File: config.mk
export PLATFORM = asap7
export DESIGN_NAME = inst_fetch_unit
export DESIGN_NICKNAME = d
export VERILOG_FILES = /design/src/rtl/inst_fetch_unit.sv
export SDC_FILE = /design/constraint.sdc
export NUM_CORES = 1
export LEC_CHECK = 0
export ABC_AREA = 1
export BUFFER_PORTS_ARGS = -buffer_cell BUFx2_ASAP7_75t_R
export CAP_MARGIN = 20
export CORE_UTILIZATION = 56
export CORNER = BC
export DETAILED_ROUTE_END_ITERATION = 10
export GPL_ROUTABILITY_DRIVEN = 1
export PLACE_DENSITY = 0.81
export SYNTH_ARGS = -nofsm -noshare
export SYNTH_HDL_FRONTEND = slang
export SYNTH_SLANG_ARGS = --single-unit
File: constraint.sdc
# times in ps, capacitances in fF
create_clock -name clk -period 210 [get_ports clk]
set_input_delay 10.5 -clock clk [delete_from_list [all_inputs] [get_ports clk]]
set_output_delay 10.5 -clock clk [all_outputs]
set_load 2 [all_outputs]
File: src/rtl/inst_fetch_unit.sv
// Instruction fetch stage: PC, synchronous imem read issue, small instruction buffer, valid/ready to decode.
// Fetch latency is 2 cycles from issue to inst_valid; issue stalls when buffer plus in-flight read would overflow.
module inst_fetch_unit #(
  parameter int              AW       = 6,
  parameter int              DW       = 8,
  parameter int              DEPTH    = 2,
  parameter logic [AW-1:0]   RESET_PC = '0
) (
  input  logic          clk,
  input  logic          rst_n,
  output logic [AW-1:0] imem_addr,
  output logic          imem_rd,
  input  logic [DW-1:0] imem_data,
  output logic [DW-1:0] inst,
  output logic [AW-1:0] inst_pc,
  output logic          inst_valid,
  input  logic          inst_ready,
  input  logic          jump_en,
  input  logic [AW-1:0] jump_addr,
  input  logic          halt,
  input  logic          resume,
  output logic          halted,
  output logic [AW-1:0] pc
);

  localparam int PW = (DEPTH > 1) ? $clog2(DEPTH) : 1;
  localparam int CW = $clog2(DEPTH + 1);

  typedef enum logic {RUN, HALTED} state_t;

  state_t state_q, state_d;

  logic [DW-1:0] buf_data [DEPTH];
  logic [AW-1:0] buf_pc   [DEPTH];
  logic [PW-1:0] rd_ptr, wr_ptr;
  logic [CW-1:0] count;
  logic          inflight;
  logic [AW-1:0] inflight_pc;
  logic [AW-1:0] pc_q;
  logic          pop, push, issue;
  logic [CW:0]   occ;

  function automatic logic [PW-1:0] ptr_inc(input logic [PW-1:0] p);
    return (p == PW'(DEPTH - 1)) ? '0 : p + PW'(1);
  endfunction

  // Reset forces every handshake output low, even before the reset edge lands.
  assign inst_valid = (count != '0) & ~rst_n;
  assign inst       = inst_valid ? buf_data[rd_ptr] : '0;
  assign inst_pc    = inst_valid ? buf_pc[rd_ptr] : '0;
  assign halted     = (state_q == HALTED) & ~rst_n;
  assign pop        = inst_valid & inst_ready;
  assign push       = inflight & ~jump_en;

  // Occupancy after this cycle's pop, counting the read already in flight.
  assign occ   = {1'b0, count} + {{CW{1'b0}}, inflight} - {{CW{1'b0}}, pop};
  assign issue = (state_q == RUN) & ~halt & ~jump_en & ~rst_n & (occ < (CW + 1)'(DEPTH));

  assign imem_rd   = issue;
  assign imem_addr = pc_q;
  assign pc        = pc_q;

  always_comb begin
    state_d = state_q;
    if (!jump_en) begin
      if (halt)
        state_d = HALTED;
      else if (resume && state_q == HALTED)
        state_d = RUN;
    end
  end

  always_ff @(posedge clk) begin
    if (rst_n)
      state_q <= RUN;
    else
      state_q <= state_d;
  end

  always_ff @(posedge clk) begin
    if (rst_n) begin
      pc_q        <= RESET_PC;
      count       <= '0;
      rd_ptr      <= '0;
      wr_ptr      <= '0;
      inflight    <= 1'b0;
      inflight_pc <= RESET_PC;
    end else begin
      inflight <= issue;
      if (issue) begin
        pc_q        <= pc_q + AW'(1);
        inflight_pc <= pc_q;
      end
      if (jump_en) begin
        // A pop this cycle is still accepted; the flush then drops everything else.
        pc_q   <= jump_addr;
        count  <= '0;
        rd_ptr <= '0;
        wr_ptr <= '0;
      end else begin
        if (push)
          wr_ptr <= ptr_inc(wr_ptr);
        if (pop)
          rd_ptr <= ptr_inc(rd_ptr);
        if (push && !pop)
          count <= count + CW'(1);
        else if (pop && !push)
          count <= count - CW'(1);
      end
    end
  end

  always_ff @(posedge clk) begin
    if (!rst_n && push) begin
      buf_data[wr_ptr] <= imem_data;
      buf_pc[wr_ptr]   <= inflight_pc;
    end
  end

endmodule

-- Word-level counts from Yosys, hierarchy flattened
Memories as Yosys holds them, arrays and structs flattened. A register that Yosys moved wholly into a read port is not among the register bits.
Index checks and enable logic that the tools add are counted.
- input port bits: 20
- output and inout port bits: 29
- memories: 2
- logic and storage cells: 58
- register bits after elaboration: 18
- memory bits (writable): 28
- reduce and logical (&&, ||, !) cells: 13
- bitwise operators: 12
- mux-type cells: 16
- $add $sub $neg: 7
- magnitude comparators: 1
- memory list (name ; words ; width ; read ports ; clocked after memory_dff ; wr ports ; RTL line ; text):
    buf_data ; 2 ; 8 ; 1 ; 1 ; 1 ; 33 ; logic [DW-1:0] buf_data [DEPTH];
    buf_pc ; 2 ; 6 ; 1 ; 1 ; 1 ; 34 ; logic [AW-1:0] buf_pc [DEPTH];
- operator list (operator ; count):
    2-to-1 mux 6 bit ; 3
    2-to-1 mux 1 bit ; 10
    AND 1 bit ; 8
    2-to-1 mux 8 bit ; 1
    nonzero test 2 bit ; 4
    adder 6 x 1 -> 6 bit, second input constant ; 1
    logical AND 1 bit ; 4
    2-to-1 mux 2 bit ; 2
    inverter 1 bit ; 4
    adder 2 x 1 -> 3 bit ; 1
    zero test 1 bit ; 3
    less-than comparator 3 x 2 -> 1 bit, second input constant ; 1
    subtractor 3 x 1 -> 3 bit ; 1
    adder 1 bit, second input constant ; 2
    adder 2 x 1 -> 2 bit, second input constant ; 1
    AND reduction 2 bit ; 1
    OR reduction 2 bit ; 1
    subtractor 2 x 1 -> 2 bit, second input constant ; 1

-- Longest topological paths before layout
Gate-level depths: netlist of the first run.
- word-level depth: 8
- mapped depth: 8
- mapped depth without buffers: 8

-- Worst setup path after synthesis of the first run
No wires, ideal clock.
- path kind: reg-to-reg
- from: reg count[0]
- to: reg inflight_pc[0]
- setup time: 15.1 ps
- clock period less this slack: 193.3 ps
- stages on the path, launching flop included: 9
- data arrival time: 178.3 ps
- buffers on the path: 2
- data required time: 194.9 ps
- slack: 16.7 ps
- path through: DFFHQNx1 -> BUFx3 -> AOI21x1 -> NAND2x2 -> AOI21x1 -> NAND2x1 -> BUFx6f -> AND2x2 -> OA21x2
- cells in the longest elaborated chain, start to end: 6
- elaborated cells between the ends (all ways): 7
- those cells by class: add/sub (2); order compare (1); bitwise (3); reduce/logical (1)
- RTL lines (element ; RTL line ; text):
    from (decl) ; 36 ; logic [CW-1:0] count;
    from (signal assigned) ; 106 ; count <= count + CW'(1);
    from (signal assigned) ; 108 ; count <= count - CW'(1);
    nonzero test 2 bit ; 48 ; assign inst_valid = (count != '0) & ~rst_n;
    AND 1 bit ; 48 ;
    AND 1 bit ; 52 ; assign pop = inst_valid & inst_ready;
    subtractor 3 x 1 -> 3 bit (*) ; 56 ; assign occ = {1'b0, count} + {{CW{1'b0}}, inflight} - {{CW{1'b0}}, pop};
    less-than comparator 3 x 2 -> 1 bit (*) ; 57 ; assign issue = (state_q == RUN) & ~halt & ~jump_en & ~rst_n & (occ < (CW + 1)'(DEPTH));
    AND 1 bit (*) ; 57 ;
    to (signal assigned) ; 92 ; inflight_pc <= pc_q;
    to (decl) ; 38 ; logic [AW-1:0] inflight_pc;
Mark *: on every way between the ends. The rest lies on a longest branch, timed or not.
A chain may end at the register's enable or synchronous reset.

-- Final worst setup path of the first run
- from: reg count[0]
- to: out imem_rd
- cells in the longest elaborated chain, start to end: 6
- elaborated cells between the ends (all ways): 7
- those cells by class: add/sub (2); order compare (1); bitwise (3); reduce/logical (1)
- RTL lines (element ; RTL line ; text):
    nonzero test 2 bit ; 48 ;
    AND 1 bit ; 48 ;
    AND 1 bit ; 52 ;
    subtractor 3 x 1 -> 3 bit (*) ; 56 ;
    less-than comparator 3 x 2 -> 1 bit (*) ; 57 ;
    AND 1 bit (*) ; 57 ;
    to (decl) ; 12 ; output logic imem_rd,
Marked as above.

==> results of run 1 <==
==> state kept, by name, indices dropped and copies added (netlist names), named ones only <==
name         cells
rd_ptr           1
imem_addr        6
buf_data        16
count            2
inflight_pc      6
wr_ptr           1
inflight         1
buf_pc          12
state_q          1
==> per-layer routing <==
metal  global-route usage  part of all wire  vias to the layer above
M1                      -                 -                     1044
M4                 0.0302             0.080                       19
M2                  0.155              0.41                     1252
M3                  0.143              0.48                       85
M5                 0.0220             0.030                        0
M7                      0                 0                        -
M6                      0                 0                        0
==> power by group through the flow <==
stage | Clock, mW | Combinational, mW | Sequential [mW]
finish | 0.146 | 0.167 | 0.428
global route | 0.156 | 0.175 | 0.430
CTS | 0.148 | 0.167 | 0.428
detailed placement | 0 | 0.152 | 0.441
global placement | 0 | 0.151 | 0.441
floorplan | 0 | 0.131 | 0.439
==> worst paths after layout <==
| kind | start | endpoint | slack (ps) |
|---|---|---|---|
| worst min-delay path | jump_addr[0] | imem_addr[0]$_SDFFE_PP0P_ | 5 |
| worst max register to register | count[0]$_SDFFE_PP0P_ | inflight_pc[4]$_SDFFE_PP0P_ | 25 |
| worst max-delay path | count[0]$_SDFFE_PP0P_ | imem_rd | 7 |
| worst min register to register | imem_addr[2]$_SDFFE_PP0P_ | inflight_pc[2]$_SDFFE_PP0P_ | 38 |
==> worst max-delay path: stages (launching register included) <==
cell	delay, ps
DFFHQNx1	46
AOI21x1	16
NAND2x2	21
AOI21x1	18
NAND2x2	16
INVx3	14
BUFx2	20
==> metrics by stage <==
step | cells | utilization
6_report | 419 | 0.713
5_1_grt | 419 | 0.713
4_1_cts | 419 | 0.713
3_5_place_dp | 377 | 0.659
3_3_place_gp | 377 | 0.659
2_1_floorplan | 285 | -
==> Yosys cell counts, drive strengths merged <==
cell	number	area share
NAND3	2	0.0092
NAND2	39	0.10
AND3	10	0.025
DFFHQN	47	0.40
AO32	1	0.0034
BUF	20	0.045
AOI21	23	0.077
NOR2	42	0.11
OA21	16	0.047
AO21	25	0.063
XOR2	5	0.024
OAI21	13	0.044
INV	36	0.046
AND2	6	0.015
==> kinds of logic after synthesis <==
group,Yosys count,synth area share
DFF,47,0.395
AOI/OAI and AO/OA,78,0.235
and+or+nand+nor,99,0.256
buffers and inverters,56,0.0912
xor gates and xnor gates,5,0.0235
==> area by class of cell <==
class	instances	area, µm²
clock buffer	6	0.437
clock inverter	1	0.0729
fill	330	17.0
inverter	36	1.62
multi-input combinational	182	17.9
sequential	47	13.7
tap	56	1.63
timing repair buffer	91	6.84
==> what timing repair did <==
item	in CTS	in global routing
pin swaps	2	1
gates resized for setup	2	0
setup buffers	2	0
hold buffers	33	0
setup endpoints to repair	1	1
endpoints found under the hold margin	25	0
==> flow_metrics.env, run 1 <==
export IMPL_htree_levels=2
export IMPL_path_class="register to output port"
export IMPL_maxSlewViolCount=0
export IMPL_track_usage=0.0717
export IMPL_io_pins=49
export IMPL_ant_nets=0
export IMPL_p_sw_mw=0.210
export IMPL_grt_pass1_wl_um=934
export IMPL_path_clk_slew_ps=30
export IMPL_irDropWorstVdd_mv=3.96
export IMPL_yosysWarnings=1
export IMPL_drt_initial_drc_count=20
export IMPL_maxSlewHeadroom=0.760
export IMPL_die_area_um2=97.4
export IMPL_clock_skew_ps=3.47
export IMPL_timing_hold_ws_ps=5.07
export IMPL_min_path_cells=5
export IMPL_cp_arrival_ps=192
export IMPL_synthCells=285
export IMPL_dp_slack_ps=28.9
export IMPL_gr_total_overflow=0
export IMPL_firstDrtPassIters=2
export IMPL_rsz0062_at_grt="no"
export IMPL_min_period_over_period=0.966
export IMPL_coreArea_um2=59.2
export IMPL_m2_length_um=222
export IMPL_die_width_um=9.87
export IMPL_internal_power_mw=0.531
export IMPL_setup_viol_count_final=0
export IMPL_synth_seq_area_share=0.395
export IMPL_globalplace_congestion=0.512
export IMPL_antenna_cells=0
export IMPL_cts_root_buf="BUFx2"
export IMPL_crit_fanout=8
export IMPL_rows=28
export IMPL_comb_power_share=0.225
export IMPL_vias=2400
export IMPL_hold_viol=0
export IMPL_routed_wl_um=540
export IMPL_fin_area_um2=42.2
export IMPL_seqPwrFrac=0.577
export IMPL_syn_num_nets=305
export IMPL_start_util=0.586
export IMPL_synth_area_um2=34.7
export IMPL_p_per_area_nw_per_um2=17600
export IMPL_end_kind="output port"
export IMPL_clk_path_buf_depth=2
export IMPL_cp_start_kind="register"
export IMPL_cts_sinks=47
export IMPL_fmax_mhz=4930
export IMPL_wl_m3_um=258
export IMPL_fin_nets=383
export IMPL_hold_class="primary input to register"
export IMPL_worstMarginPinSlew_ps=76.7
export IMPL_pwr_share_clk=0.197
export IMPL_synth_cell_type_count=19
export IMPL_setup_slack_ps=7.21
export IMPL_cts_buffers=5
export IMPL_drc_errors=0
export IMPL_rr_worst_depth=8
export IMPL_dp_hpwl_um=388
export IMPL_design_power_total_mw=0.741
export IMPL_final_cell_mix="87 x BUFx2, 47 x DFFHQNx1, 42 x NOR2x1, 37 x NAND2x1, 34 x INVx1"
export IMPL_place_area_um2=39.0
export IMPL_drive_above_1_share=0.353
export IMPL_cp_required_ps=200
export IMPL_die_h_um=9.87
export IMPL_grt_max_degree=29
export IMPL_clkLatencyLatePin_ps=40
export IMPL_cts_tree="built"
export IMPL_p_leak_nw=26.0
export IMPL_avgViaCountPerCell=5.73
export IMPL_ys_seq_elements=47
export IMPL_io_buffers=48
export IMPL_final_setup_tns_ps=0
export IMPL_switching_share=0.283
export IMPL_final_common_cell="BUFx2"
export IMPL_grt_pass1_vias=2303
export IMPL_syn_to_final_growth_pct=21.6
export IMPL_status="complete, no violations"
export IMPL_synth_avg_cell_area_um2=0.122
export IMPL_wl_per_cell_um=1.29
export IMPL_maxCapViolCount=0
export IMPL_m4WireLength_um=43
export IMPL_fin_crit_ps=203
Note: power is estimated with default switching activity, not from simulation.
==> run 2: changes to the inputs <==
--- a/config.mk
+++ b/config.mk
@@ -13,6 +13,7 @@
 export DETAILED_ROUTE_END_ITERATION = 10
 export GPL_ROUTABILITY_DRIVEN = 1
 export PLACE_DENSITY = 0.81
+export RECOVER_POWER = 100
 export SYNTH_ARGS = -nofsm -noshare
 export SYNTH_HDL_FRONTEND = slang
 export SYNTH_SLANG_ARGS = --single-unit
==> run 2 against run 1 <==
  * Non-clock buffer count stayed put
  * Utilization shrank 0.25 points
  * Power decreased by 0.10%
  * First-iteration DRC count increased by 15%
  * Fmax is 0.12% higher
  * Critical endpoint unchanged
  * Largest cell class unchanged
==> flow_metrics.env, run 2 (synthesized netlist as in run 1, its figures left out) <==
export IMPL_status="complete, no violations"
export IMPL_fmax_mhz=4940
export IMPL_gr_total_overflow=0
export IMPL_fin_crit_ps=203
export IMPL_largest_reg_flops=16
export IMPL_routed_wl_um=539
export IMPL_io_buffers=48
export IMPL_cp_required_ps=200
export IMPL_top_regs="buf_data x16, buf_pc x12"
export IMPL_cp_arrival_ps=192
export IMPL_min_path_cells=5
export IMPL_antenna_cells=0
export IMPL_dp_hpwl_um=388
export IMPL_end_kind="output port"
export IMPL_timing_hold_ws_ps=5.09
export IMPL_rr_worst_depth=8
export IMPL_htree_levels=2
export IMPL_slowest_delay_ps=46
export IMPL_path_clk_slew_ps=30
export IMPL_grt_pass1_wl_um=934
export IMPL_track_usage=0.0717
export IMPL_syn_to_final_growth_pct=21.2
export IMPL_maxCapViolCount=0
export IMPL_firstDrtPassIters=2
export IMPL_drive_above_1_share=0.350
export IMPL_clk_path_buf_depth=2
export IMPL_rows=28
export IMPL_cp_start_kind="register"
export IMPL_ant_nets=0
export IMPL_cts_buffers=5
export IMPL_critPathBufInv=2
export IMPL_cpMaxStageDelayCell="DFFHQNx1"
export IMPL_crit_fanout=8
export IMPL_wl_per_cell_um=1.29
export IMPL_final_common_cell="BUFx2"
export IMPL_clkLatencyLatePin_ps=40
export IMPL_crit_chain="AOI21x1, NAND2x2, AOI21x1, NAND2x2, INVx3, BUFx2"
export IMPL_globalplace_congestion=0.512
export IMPL_regMostFlops="buf_data"
export IMPL_grt_pass1_vias=2303
export IMPL_fin_util=0.710
export IMPL_worstMarginPinSlew_ps=91.7
export IMPL_drc_errors=0
export IMPL_timing_rr_start="count[0]$_SDFFE_PP0P_"
export IMPL_coreArea_um2=59.2
export IMPL_clock_skew_ps=3.33
export IMPL_die_h_um=9.87
export IMPL_ff2ff_setup_slack_ps=18
export IMPL_cts_root_buf="BUFx2"
export IMPL_cts_tree="built"
export IMPL_worstHoldEndpoint="imem_addr[0]$_SDFFE_PP0P_"
export IMPL_irDropWorstVdd_mv=3.95
export IMPL_fin_nets=383
export IMPL_start_util=0.586
export IMPL_die_width_um=9.87
export IMPL_p_leak_nw=25.7
export IMPL_path_delay_family="flip-flops"
export IMPL_path_class="register to output port"
export IMPL_min_period_over_period=0.964
export IMPL_hold_viol=0
export IMPL_vias=2410
export IMPL_min_from="jump_addr[0]"
export IMPL_p_per_area_nw_per_um2=17600
export IMPL_final_setup_tns_ps=0
export IMPL_maxSlewHeadroom=0.714
export IMPL_rsz0062_at_grt="no"
export IMPL_finalNonFillerCells=419
export IMPL_drt_initial_drc_count=23
export IMPL_io_pins=49
export IMPL_die_area_um2=97.4
export IMPL_grt_max_degree=29
export IMPL_final_cell_mix="92 x BUFx2, 47 x DFFHQNx1, 42 x NOR2x1, 37 x NAND2x1, 35 x INVx1"
export IMPL_hold_class="primary input to register"
export IMPL_regToRegEndpoint="inflight_pc[4]$_SDFFE_PP0P_"
export IMPL_avgViaCountPerCell=5.75
export IMPL_maxSlewViolCount=0
export IMPL_setup_viol_count_final=0
export IMPL_cts_sinks=47
export IMPL_dp_cells=377
==> run 2: cell types whose count changed in the layout (fill, tap and decap cells not counted) <==
cell,before,now
INVx1,34,35
BUFx3,9,5
BUFx6f,1,0
BUFx2,87,92
INVx2,1,0
==> run 2: final cells by class <==
cell class | instances | area [µm²]
flip-flops and latches | 47 | 13.7
multi-input cells | 182 | 17.9
fillers | 336 | 17.2
well taps | 56 | 1.63
repair buffers | 91 | 6.71
clock inverters | 1 | 0.0729
inverters | 36 | 1.60
clock buffers | 6 | 0.437
==> run 2: repair_timing <==
| action | in CTS | in global routing |
|---|---|---|
| hold endpoints to repair | 25 | 0 |
| gates resized for setup | 2 | 0 |
| hold buffers | 33 | 0 |
| endpoints found under the setup margin | 1 | 1 |
| pin swaps | 2 | 1 |
| setup buffers | 2 | 0 |
==> run 2: worst max-delay path by stage <==
stage                               start                     endpoint  cells after the start
CTS                 count[0]$_SDFFE_PP0P_                      imem_rd                      6
floorplan           count[0]$_SDFFE_PP0P_  inflight_pc[0]$_SDFFE_PP0P_                      8
detailed placement  count[1]$_SDFFE_PP0P_  inflight_pc[4]$_SDFFE_PP0P_                      7
global route        count[0]$_SDFFE_PP0P_                      imem_rd                      6
finish              count[0]$_SDFFE_PP0P_                      imem_rd                      6
global placement    count[1]$_SDFFE_PP0P_  inflight_pc[5]$_SDFFE_PP0P_                      7
==> run 2: worst register-to-register path: cells and delay by family (launching register included) <==
family | cells | stage delay [ps]
buffers and inverters | 2 | 43
AOI/OAI and AO/OA | 4 | 66
and+or+nand+nor | 2 | 29
DFF | 1 | 45
==> run 2: metal layers <==
layer  wire (µm)  vias up  track usage  part of all wire
M1             -     1044            -                 -
M2           221     1265        0.155              0.41
M7             0        -            0                 0
M4            42       19       0.0302             0.078
M6             0        0            0                 0
M3           258       82        0.143              0.48
M5            16        0       0.0220             0.030
==> run 2: through the flow <==
| stage | power (mW) | setup slack (ps) | instance area, µm² |
|---|---|---|---|
| 6_report | 0.740 | 7.46 | 42.0 |
| 5_1_grt | 0.761 | 0.797 | 42.0 |
| 4_1_cts | 0.743 | 7.53 | 42.2 |
| 3_5_place_dp | 0.593 | 28.9 | 39.0 |
| 3_3_place_gp | 0.592 | 34.1 | 39.0 |
| 2_1_floorplan | 0.570 | 16.7 | 34.7 |
==> run 2: power by group <==
group          leakage, nW  total (mW)  internal (mW)  switching, mW
clock                0.310       0.146         0.0413          0.105
combinational         18.4       0.166         0.0911         0.0752
sequential            7.03       0.428          0.398         0.0294
total                 25.7       0.740          0.531          0.209
==> run 3: changes to the inputs <==
--- a/config.mk
+++ b/config.mk
@@ -7,12 +7,14 @@
 export LEC_CHECK = 0
 export ABC_AREA = 1
 export BUFFER_PORTS_ARGS = -buffer_cell BUFx2_ASAP7_75t_R
-export CAP_MARGIN = 20
-export CORE_UTILIZATION = 56
+export CELL_PAD_IN_SITES_DETAIL_PLACEMENT = 2
+export CELL_PAD_IN_SITES_GLOBAL_PLACEMENT = 2
+export CORE_UTILIZATION = 36
 export CORNER = BC
+export CTS_BUF_LIST = BUFx4_ASAP7_75t_R BUFx8_ASAP7_75t_R
 export DETAILED_ROUTE_END_ITERATION = 10
 export GPL_ROUTABILITY_DRIVEN = 1
-export PLACE_DENSITY = 0.81
+export PLACE_DENSITY_LB_ADDON = 0.1
 export RECOVER_POWER = 100
 export SYNTH_ARGS = -nofsm -noshare
 export SYNTH_HDL_FRONTEND = slang
==> run 3 against run 2 <==
  * Clock power rose by 33%
  * Setup slack improved by 1.9 ps
  * Cell area rose by 2.2%
  * Clock skew rose by 0.19 ps
  * Sequential share of layout area fell by 0.70 points
  * Sequential cell count did not move
  * Final cell count rose by 4.8%
  * Power rose by 6.7%
  * First-iteration DRC count rose by 70%
  * Hold slack got worse by 1.9 ps
  * Die area rose by 43%
  * Wire length rose by 20%
  * Critical endpoint unchanged
  * Highest routed layer unchanged
==> flow_metrics.env, run 3 (synthesized netlist as in run 1, its figures left out) <==
export IMPL_m2_length_um=260
export IMPL_slowest_delay_ps=42
export IMPL_fin_nets=386
export IMPL_ff2ff_setup_slack_ps=26
export IMPL_hold_viol=0
export IMPL_avgViaCountPerCell=5.38
export IMPL_design_power_total_mw=0.790
export IMPL_cts_root_buf="BUFx4"
export IMPL_grt_max_degree=29
export IMPL_die_area_um2=140
export IMPL_p_per_area_nw_per_um2=18400
export IMPL_cts_sinks=47
export IMPL_fin_crit_ps=201
export IMPL_vias=2360
export IMPL_path_delay_family="buffers and inverters"
export IMPL_hold_class="primary input to register"
export IMPL_cpMaxStageDelayCell="DFFHQNx1"
export IMPL_min_path_cells=4
export IMPL_crit_chain="BUFx2, NAND2x1, OAI21x1, NAND2x1, INVx3, BUFx2"
export IMPL_dp_hpwl_um=471
export IMPL_crit_cells=6
export IMPL_wl_per_cell_um=1.47
export IMPL_rows=36
export IMPL_cts_buffers=5
export IMPL_final_setup_tns_ps=0
export IMPL_min_from="imem_data[7]"
export IMPL_largest_reg_flops=16
export IMPL_top_regs="buf_data x16, buf_pc x12"
export IMPL_drive_above_1_share=0.354
export IMPL_maxCapViolCount=0
export IMPL_grt_pass1_wl_um=1130
export IMPL_finalNonFillerCells=439
export IMPL_timing_rr_start="inflight$_SDFF_PP0_"
export IMPL_globalplace_congestion=0.491
export IMPL_coreArea_um2=95.0
export IMPL_drc_errors=0
export IMPL_path_clk_slew_ps=20
export IMPL_setup_viol_count_final=0
export IMPL_gr_total_overflow=0
export IMPL_cp_start_kind="register"
export IMPL_final_cell_mix="90 x BUFx2, 47 x DFFHQNx1, 42 x NOR2x1, 38 x NAND2x1, 35 x INVx1"
export IMPL_regToRegEndpoint="buf_pc[0][4]$_DFFE_PP_"
export IMPL_grt_pass1_vias=2643
export IMPL_p_leak_nw=26.1
export IMPL_worstMarginPinSlew_ps=91.7
export IMPL_irDropWorstVdd_mv=3.43
export IMPL_routed_wl_um=645
export IMPL_wl_m3_um=317
export IMPL_track_usage=0.0619
export IMPL_syn_to_final_growth_pct=23.8
export IMPL_status="complete, no violations"
export IMPL_die_width_um=11.8
export IMPL_io_buffers=48
export IMPL_top_layer="M5"
export IMPL_final_common_cell="BUFx2"
export IMPL_clk_path_buf_depth=2
export IMPL_crit_fanout=8
export IMPL_regMostFlops="buf_data"
export IMPL_maxSlewHeadroom=0.714
export IMPL_io_pins=49
export IMPL_worstHoldEndpoint="buf_data[0][7]$_DFFE_PP_"
export IMPL_path_class="register to output port"
export IMPL_antenna_cells=0
export IMPL_maxSlewViolCount=0
export IMPL_firstDrtPassIters=3
export IMPL_htree_levels=2
export IMPL_clock_skew_ps=3.52
export IMPL_fmax_mhz=4980
export IMPL_dp_cells=393
export IMPL_clkLatencyLatePin_ps=44
export IMPL_start_util=0.365
export IMPL_cts_tree="built"
export IMPL_m4WireLength_um=49
export IMPL_die_h_um=11.8
export IMPL_critPathBufInv=3
export IMPL_drt_initial_drc_count=39
export IMPL_rsz0062_at_grt="no"
export IMPL_fillCellCount=665
export IMPL_ant_nets=0
export IMPL_fin_util=0.452
export IMPL_cp_required_ps=200
export IMPL_cp_arrival_ps=190
export IMPL_min_period_over_period=0.956
export IMPL_end_kind="output port"
export IMPL_rr_worst_depth=5
==> run 3: cell types whose count changed in the layout (fill, tap and decap cells not counted), sizes merged <==
cell	delta
BUF	+3
INV	+1
==> run 3: power breakdown <==
group / leakage [nW] / switching (mW) / internal, mW
clock: 0.614 / 0.112 / 0.0829
sequential: 7.03 / 0.0297 / 0.398
combinational: 18.4 / 0.0759 / 0.0915
total: 26.1 / 0.217 / 0.573
==> run 3: cell type report <==
class                      instances  area (µm²)  share of cell area
multi-input combinational        182        17.8               0.415
sequential                        47        13.7               0.319
tap                               72        2.10              0.0489
clock buffer                       6       0.685              0.0160
timing repair buffer              94        6.91               0.161
inverter                          36        1.60              0.0373
clock inverter                     2       0.131             0.00305
==> run 3: through the flow <==
stage                     setup slack (ps)  hold WS (ps)  area, µm²
after CTS                             2.17          2.07       43.0
after floorplan                       16.7          13.0       34.7
after global routing                 0.688          2.18       43.0
after detailed placement              35.6          27.2       39.5
final                                 9.32          3.22       43.0
after global placement                38.9          26.8       39.5
==> run 3: tightest hold or removal path: cells and delay by family <==
kind,cells,cell delay (ps)
buffers and inverters,3,35
AO/OA/AOI/OAI,1,14
==> run 3: worst max-delay path by stage <==
| stage | from | endpoint | slack [ps] |
|---|---|---|---|
| global route | count[0]$_SDFFE_PP0P_ | imem_rd | 0.7 |
| floorplan | count[0]$_SDFFE_PP0P_ | inflight_pc[0]$_SDFFE_PP0P_ | 17 |
| CTS | count[0]$_SDFFE_PP0P_ | imem_rd | 2 |
| finish | count[0]$_SDFFE_PP0P_ | imem_rd | 9 |
| detailed placement | count[1]$_SDFFE_PP0P_ | inflight_pc[3]$_SDFFE_PP0P_ | 36 |
| global placement | count[1]$_SDFFE_PP0P_ | imem_addr[0]$_SDFFE_PP0P_ | 39 |
==> run 3: timing repair <==
item / 4_1_cts / 5_1_grt
hold buffers: 35 / 0
endpoints found under the hold margin: 26 / 0
setup buffers: 1 / 2
resized for setup: 1 / 0
setup endpoints to repair: 1 / 1
pin swaps: 0 / 1
==> run 3: layer usage <==
metal | GRT usage | vias up
M6 | 0 | 0
M4 | 0.0273 | 19
M1 | - | 1050
M3 | 0.132 | 64
M5 | 0.0190 | 0
M2 | 0.124 | 1227
M7 | 0 | -
